$ cat src/rtl/mdu_iter_unit.sv
// Multiply/divide unit for the integer issue path.
// Handles one MULT/MULTU/DIV/DIVU at a time through a pipelined multiplier
// or a radix-2 restoring divider. It writes HI then LO through a single
// back-pressured write port.
module mdu_iter_unit #(
    parameter int XLEN    = 32,
    parameter int MUL_LAT = 3,
    parameter int PRF_W   = 6,
    parameter int ROB_W   = 6
) (
    input  logic             clk,
    input  logic             rst,
    input  logic             in_valid,
    output logic             in_ready,
    input  logic [1:0]       in_op,
    input  logic [XLEN-1:0]  in_rs0,
    input  logic [XLEN-1:0]  in_rs1,
    input  logic [PRF_W-1:0] in_hi_prf,
    input  logic [PRF_W-1:0] in_lo_prf,
    input  logic [ROB_W-1:0] in_hi_rob,
    input  logic [ROB_W-1:0] in_lo_rob,
    input  logic             flush,
    output logic             wb_valid,
    input  logic             wb_ready,
    output logic [PRF_W-1:0] wb_prf,
    output logic [XLEN-1:0]  wb_data,
    output logic [ROB_W-1:0] wb_rob,
    output logic             busy
);

    localparam int CW = $clog2(XLEN + MUL_LAT + 1);

    typedef enum logic [2:0] {
        S_IDLE,
        S_MUL_WAIT,
        S_DIV_RUN,
        S_DIV_FIX,
        S_WB_HI,
        S_WB_LO
    } state_t;

    state_t r_state, w_state_nxt;

    logic [CW-1:0]     r_cnt;
    logic [PRF_W-1:0]  r_hi_prf, r_lo_prf;
    logic [ROB_W-1:0]  r_hi_rob, r_lo_rob;
    logic [2*XLEN-1:0] r_pipe [MUL_LAT];
    logic [XLEN-1:0]   r_rem, r_quo, r_dvs, r_dividend, r_lo_res;
    logic              r_qneg, r_rneg, r_dzero;
    logic              r_wb_valid;
    logic [PRF_W-1:0]  r_wb_prf;
    logic [XLEN-1:0]   r_wb_data;
    logic [ROB_W-1:0]  r_wb_rob;

    logic              w_accept, w_signed, w_neg_a, w_neg_b;
    logic              w_mul_done, w_div_done, w_ge;
    logic [2*XLEN-1:0] w_mul_a, w_mul_b, w_prod;
    logic [XLEN-1:0]   w_abs_a, w_abs_b, w_q_fix, w_r_fix;
    logic [XLEN:0]     w_shift, w_diff;

    // in_op[0] clear selects the signed flavour for both MULT and DIV
    assign w_accept   = (r_state == S_IDLE) && in_valid && !flush;
    assign w_signed   = ~in_op[0];
    assign w_neg_a    = w_signed & in_rs0[XLEN-1];
    assign w_neg_b    = w_signed & in_rs1[XLEN-1];
    assign w_mul_a    = {{XLEN{w_neg_a}}, in_rs0};
    assign w_mul_b    = {{XLEN{w_neg_b}}, in_rs1};
    assign w_prod     = w_mul_a * w_mul_b;
    assign w_abs_a    = w_neg_a ? -in_rs0 : in_rs0;
    assign w_abs_b    = w_neg_b ? -in_rs1 : in_rs1;
    assign w_mul_done = (r_cnt == CW'(MUL_LAT - 1));
    assign w_div_done = (r_cnt == CW'(XLEN - 1));

    // One restoring step: shift the next dividend bit in, subtract if it fits
    assign w_shift = {r_rem, r_quo[XLEN-1]};
    assign w_diff  = w_shift - {1'b0, r_dvs};
    assign w_ge    = ~w_diff[XLEN];

    // Division by zero overrides the sign fix-up; MIN/-1 falls out naturally
    assign w_q_fix = r_dzero ? '1 : (r_qneg ? -r_quo : r_quo);
    assign w_r_fix = r_dzero ? r_dividend : (r_rneg ? -r_rem : r_rem);

    assign in_ready = (r_state == S_IDLE);
    assign busy     = (r_state != S_IDLE);
    assign wb_valid = r_wb_valid;
    assign wb_prf   = r_wb_prf;
    assign wb_data  = r_wb_data;
    assign wb_rob   = r_wb_rob;

    // State register
    always_ff @(posedge clk) begin
        if (!rst) r_state <= S_IDLE;
        else      r_state <= w_state_nxt;
    end

    // Next-state logic; flush returns to IDLE from anywhere
    always_comb begin
        w_state_nxt = r_state;
        if (flush) begin
            w_state_nxt = S_IDLE;
        end else begin
            case (r_state)
                S_IDLE:     if (in_valid) w_state_nxt = in_op[1] ? S_DIV_RUN : S_MUL_WAIT;
                S_MUL_WAIT: if (w_mul_done) w_state_nxt = S_WB_HI;
                S_DIV_RUN:  if (w_div_done) w_state_nxt = S_DIV_FIX;
                S_DIV_FIX:  w_state_nxt = S_WB_HI;
                S_WB_HI:    if (wb_ready) w_state_nxt = S_WB_LO;
                S_WB_LO:    if (wb_ready) w_state_nxt = S_IDLE;
                default:    w_state_nxt = S_IDLE;
            endcase
        end
    end

    // Multiplier pipeline: stage 0 captures the product at accept
    always_ff @(posedge clk) begin
        if (!rst) begin
            for (int unsigned i = 0; i < MUL_LAT; i++) r_pipe[i] <= '0;
        end else begin
            if (w_accept) r_pipe[0] <= w_prod;
            for (int unsigned i = 1; i < MUL_LAT; i++) r_pipe[i] <= r_pipe[i-1];
        end
    end

    // Operand latch, shared cycle counter and divider iteration
    always_ff @(posedge clk) begin
        if (!rst) begin
            r_cnt      <= '0;
            r_hi_prf   <= '0;
            r_lo_prf   <= '0;
            r_hi_rob   <= '0;
            r_lo_rob   <= '0;
            r_rem      <= '0;
            r_quo      <= '0;
            r_dvs      <= '0;
            r_dividend <= '0;
            r_qneg     <= 1'b0;
            r_rneg     <= 1'b0;
            r_dzero    <= 1'b0;
        end else if (w_accept) begin
            r_cnt      <= '0;
            r_hi_prf   <= in_hi_prf;
            r_lo_prf   <= in_lo_prf;
            r_hi_rob   <= in_hi_rob;
            r_lo_rob   <= in_lo_rob;
            r_rem      <= '0;
            r_quo      <= w_abs_a;
            r_dvs      <= w_abs_b;
            r_dividend <= in_rs0;
            r_qneg     <= w_neg_a ^ w_neg_b;
            r_rneg     <= w_neg_a;
            r_dzero    <= (in_rs1 == '0);
        end else if (r_state == S_MUL_WAIT) begin
            r_cnt <= r_cnt + CW'(1);
        end else if (r_state == S_DIV_RUN) begin
            r_cnt <= r_cnt + CW'(1);
            r_rem <= w_ge ? w_diff[XLEN-1:0] : w_shift[XLEN-1:0];
            r_quo <= {r_quo[XLEN-2:0], w_ge};
        end
    end

    // Registered write-back port: load HI on entry, swap to LO on handshake
    always_ff @(posedge clk) begin
        if (!rst) begin
            r_wb_valid <= 1'b0;
            r_wb_prf   <= '0;
            r_wb_data  <= '0;
            r_wb_rob   <= '0;
            r_lo_res   <= '0;
        end else if (flush) begin
            r_wb_valid <= 1'b0;
        end else begin
            case (r_state)
                S_MUL_WAIT: if (w_mul_done) begin
                    r_wb_valid <= 1'b1;
                    r_wb_prf   <= r_hi_prf;
                    r_wb_rob   <= r_hi_rob;
                    r_wb_data  <= r_pipe[MUL_LAT-1][2*XLEN-1:XLEN];
                    r_lo_res   <= r_pipe[MUL_LAT-1][XLEN-1:0];
                end
                S_DIV_FIX: begin
                    r_wb_valid <= 1'b1;
                    r_wb_prf   <= r_hi_prf;
                    r_wb_rob   <= r_hi_rob;
                    r_wb_data  <= w_r_fix;
                    r_lo_res   <= w_q_fix;
                end
                S_WB_HI: if (wb_ready) begin
                    r_wb_prf  <= r_lo_prf;
                    r_wb_rob  <= r_lo_rob;
                    r_wb_data <= r_lo_res;
                end
                S_WB_LO: if (wb_ready) r_wb_valid <= 1'b0;
                default: ;
            endcase
        end
    end

endmodule

$ cat config.mk
export PLATFORM = ihp-sg13g2
export DESIGN_NAME = mdu_iter_unit
export DESIGN_NICKNAME = d
export VERILOG_FILES = /design/src/rtl/mdu_iter_unit.sv
export SDC_FILE = /design/constraint.sdc
export NUM_CORES = 2
export LEC_CHECK = 0
export ABC_CLOCK_PERIOD_IN_PS = 9400
export BUFFER_PORTS_ARGS = -buffer_cell sg13g2_buf_4
export CAP_MARGIN = 0
export CORE_MARGIN = 35
export CORE_UTILIZATION = 55
export CTS_BUF_LIST = sg13g2_buf_8
export CTS_CLUSTER_SIZE = 5
export DETAILED_ROUTE_END_ITERATION = 8
export GPL_TIMING_DRIVEN = 1
export PLACE_DENSITY = 0.71
export SYNTH_ARGS = -nofsm -noshare
export SYNTH_HDL_FRONTEND = slang
export SYNTH_SLANG_ARGS = --single-unit
$ cat constraint.sdc
create_clock -name clk -period 9.4 [get_ports clk]
set_clock_uncertainty 0.15 [all_clocks]
set_input_delay 0.47 -clock clk [delete_from_list [all_inputs] [get_ports clk]]
set_output_delay 0.47 -clock clk [all_outputs]
set_load 0.01 [all_outputs]
Word-level counts from Yosys, hierarchy flattened. Memories as Yosys holds them, arrays and structs flattened. Cells that the tools add are included.

Add/sub/neg operators: 6. Multiply operators: 1. Eq/ne operators: 13. Multiplexer cells: 41. Bitwise logic cells: 11. Reductions and logical operators: 19.

Operator list (count): $mux W32 (13); $mux W64 (3); $neg A32 Y32 (4); $pmux W32 S3 (1); $mul A33 B33 Y64 (1); $pmux W32 S2 (1); $mux W6 (6); $pmux W6 S3 (2); $sub A33 B32 Y33 (1); $logic_not A32 Y1 (1); $pmux W3 S6 (1); $mux W3 (5); $ne A2 B2 Y1 const B (6); $reduce_bool A3 Y1 (3); $mux W1 (7); $add A6 B1 Y6 const B (1); $eq A3 B2 Y1 const B (2); $eq A3 B3 Y1 const B (2); $eq A6 B2 Y1 const B (1); $eq A6 B5 Y1 const B (1); $reduce_and A3 Y1 (2); $reduce_bool A2 Y1 (3); $not A1 Y1 (5); $reduce_and A5 Y1 (1); other kinds (12) (18).

Register bits after elaboration: 241. RAM bits: 192. Input port bits: 95. Output and inout bits: 47. Word-level logic and storage cells: 110. Memories kept: 1.

Memories: r_pipe (depth 3, bits a word 64, read ports 3, clocked after memory_dff 0, wr ports 3, line 47) `logic [2*XLEN-1:0] r_pipe [MUL_LAT];`.

Depth between registers and ports, before layout.
Word-level depth: 7. Depth in mapped cells: 52.

Worst setup path before layout. No wires, ideal clock.

Kind: input port to flip-flop. Start: in in_rs0[0]. End: mem r_pipe[0][62] in the netlist's numbering. Setup time: 0.123 ns. Arrival time: 5.583 ns. Data required time: 9.127 ns. Path slack: 3.544 ns. Stages on the path: 50. Buffers on the path: 14. Path through: buf_4 and2_1 buf_2 nand3_1 buf_1 xor2_1 xnor2_1 nor3_2 nand3_1 and4_1 buf_2 or3_1 buf_2 and4_1 or4_1 xnor2_1 buf_1 xor2_1 [14 not listed] a221oi_1 buf_4 nand2_2 a21o_2 buf_8 a21oi_2 o21ai_1 buf_4 a21oi_2 o21ai_1 o21ai_1 or4_2 a21oi_2 o21ai_1 a221oi_1 nor3_2 xnor2_1 o21ai_1.

RTL lines: from (decl) (line 16) `input logic [XLEN-1:0] in_rs0,`; to (decl) (line 47).

==> results.json <==
{
  "critPathMaxFanout": 8,
  "cts_sinks": 433,
  "ys_seq_area_share_pct": 14.8,
  "place_congestion": 0.522,
  "initial_utilization_pct": 55.4,
  "num_rows": 134,
  "clock_latency_ns": 0.39,
  "setup_viol": 0,
  "avgViaCountPerCell": 6.46,
  "finalHoldViolCount": 0,
  "synth_ff_type": "dfrbpq_1",
  "grt_max_degree": 17,
  "cp-start-kind": "primary input",
  "violations": "fanout limit",
  "cts_buffers": 104,
  "postSynthAreaPerCell_um2": 11.6,
  "die_area_mm2": 0.336,
  "grt_pass1_wl_um": 501000,
  "cts_max_level": 4,
  "cts_tree": "done",
  "path_class": "primary input to register",
  "startpoint": "in_rs1[10]",
  "final_cell_area_mm2": 0.140,
  "syn_to_final_growth_pct": -2.08,
  "grt_setup_unrepaired": "no",
  "postPlaceCellArea_mm2": 0.137,
  "final_max_slew_viol_count": 0,
  "cp_slowest_stage_delay_ns": 0.45,
  "drt_iter0_markers": 5557,
  "wl_per_cell_um": 26.9,
  "ioPinCount": 142,
  "fmax_ghz": 0.125,
  "critical_path_required_ns": 9.49,
  "ant_nets": 0,
  "syn_inst": 12286,
  "synth_warnings": 1,
  "worst_setup_path_end_kind": "register",
  "arrival_ns": 8.09,
  "synth_top_area_share_pct": 18.5,
  "tns_ns": 0,
  "yosys-top-cells-area": "xnor2_1, dfrbpq_1, nand2_1",
  "cts_resized": 0,
  "io_buffers": 141,
  "fp.dieW_um": 580,
  "drv_fanout": 1,
  "die_y_um": 580,
  "clk_pin_slew_worst_paths_ns": 0.04,
  "synth_area_mm2": 0.143,
  "hpwl_um": 284000,
  "outcome": "finished with violations",
  "worstHoldStart": "r_pipe[0][79]",
  "max-clock-path-buffers": 3,
  "hold_class": "register to register",
  "grt-ovfl-total": 0,
  "first_pass_iters": 5,
  "period_needed_ns": 8.00,
  "cts_root_buf": "buf_8",
  "synth_cell_types": 41,
  "drive_gt1_share_pct": 2.52,
  "remaining_drc_errors": 0,
  "grt.total_usage_pct": 12.2,
  "taps": 0,
  "routed_wirelength_um": 332000,
  "vias": 79641,
  "coreArea_mm2": 0.258,
  "worstMarginPinSlew_ns": 0.655,
  "relSlewSlack_pct": 73.9,
  "crit_path_top_delay_cell": "xnor2_1",
  "drv_cap": 0,
  "yosys.area.top_type": "xnor2_1",
  "synth_seq_cells": 433,
  "grt_pass1_vias": 73166,
  "crit_top_cell": "xnor2_1",
  "antenna_found_initial": 0,
  "r2r_start": "r_quo[31]",
  "period_share_pct": 85.1,
  "layout.nets": 12410
}
## layout by cell type, fill, tap and decap left out, types with 144 or more instances in the layout
master    Yosys  routed
a22oi_1     262     262
o21ai_1    1107    1107
nor2b_1     187     187
a21oi_1     941     941
nor3_1      154     154
or2_1       224     224
nand2b_1    189     189
a21o_1      263     263
tiehi         1     433
a221oi_1    144     144
buf_1       922     872
and2_1      400     400
inv_1       263     263
nand3_1     185     185
xor2_1      551     551
xnor2_1    1824    1824
nor2_1     1007    1007
nand4_1     254     254
dfrbpq_1    433     433
nand2_1    1978    1978
## synthesized netlist by cell type, types with 254 or more instances
cell	number
a21o_1	263
buf_1	922
nor2_1	1007
nand4_1	254
dfrbpq_1	433
o21ai_1	1107
xor2_1	551
nand2_1	1978
and2_1	400
inv_1	263
a22oi_1	262
xnor2_1	1824
a21oi_1	941
## routing by layer
metal	vias to the layer above	global-route usage (%)	wire length, µm
Metal1	39938	-	-
Metal2	36289	30.6	167000
Metal3	3394	18.3	137000
Metal4	20	1.12	28300
Metal5	-	0	132
## state kept, by name (all words and copies together), names as in the netlist, 32 cells and up
signal / cells
r_quo: 32
r_dividend: 32
r_pipe: 192
r_lo_res: 32
wb_data: 32
r_dvs: 32
r_rem: 32
## metrics by stage
step | cells | utilization [%] | setup WS (ns) | hold WS, ns
floorplan | 12718 | - | 3.54 | 0.0990
detailed placement | 12208 | 53.2 | 1.13 | 0.101
global route | 12323 | 54.3 | 0.791 | 0.00772
CTS | 12322 | 54.2 | 1.49 | 0.0401
finish | 12326 | 54.3 | 1.40 | 0.101
global placement | 12208 | 53.2 | 1.26 | 0.101
## critical path: cells and delay by family
kind | cells | cell delay [ns]
XOR/XNOR | 12 | 3.13
AND/OR/NAND/NOR | 9 | 1.40
buffers and inverters | 9 | 1.71
AO/OA/AOI/OAI | 10 | 1.32
## final timing paths
path / slack [ns] / depth (start not counted) / endpoint
setup reg to reg: 2.89 / 38 / r_rem[3]
setup / recovery: 1.40 / 40 / r_pipe[0][63]
hold / removal: 0.10 / 1 / r_pipe[0][143]
hold reg to reg: 0.10 / 1 / r_pipe[0][143]
## cell families (layout without fill, tap and decap cells)
logic type,count (synthesis),count (layout),synth area share [%]
simple gates,4911,4911,28.6
buf+inv,1794,1399,13.1
other cells,1,436,0.00507
mux,42,42,0.533
compound gates,2730,2730,18.9
flops,433,433,14.8
xor+xnor,2375,2375,24.1
## timing repair
action	CTS	global route
hold buffers	0	1
setup buffers	0	0
hold endpoints to repair	0	1
## cell type report
type | count | area [µm²]
clock inverter | 1 | 7.26
sequential | 433 | 21200
antenna | 3 | 16.3
timing repair buffer | 1020 | 8450
multi-input combinational | 10058 | 103000
clock buffer | 113 | 2670
inverter | 265 | 1450
tie | 433 | 3140
fill | 15587 | 118000
Power is not shown: default switching activity piles up to over one toggle a cycle in this logic, so the estimate is an artifact.
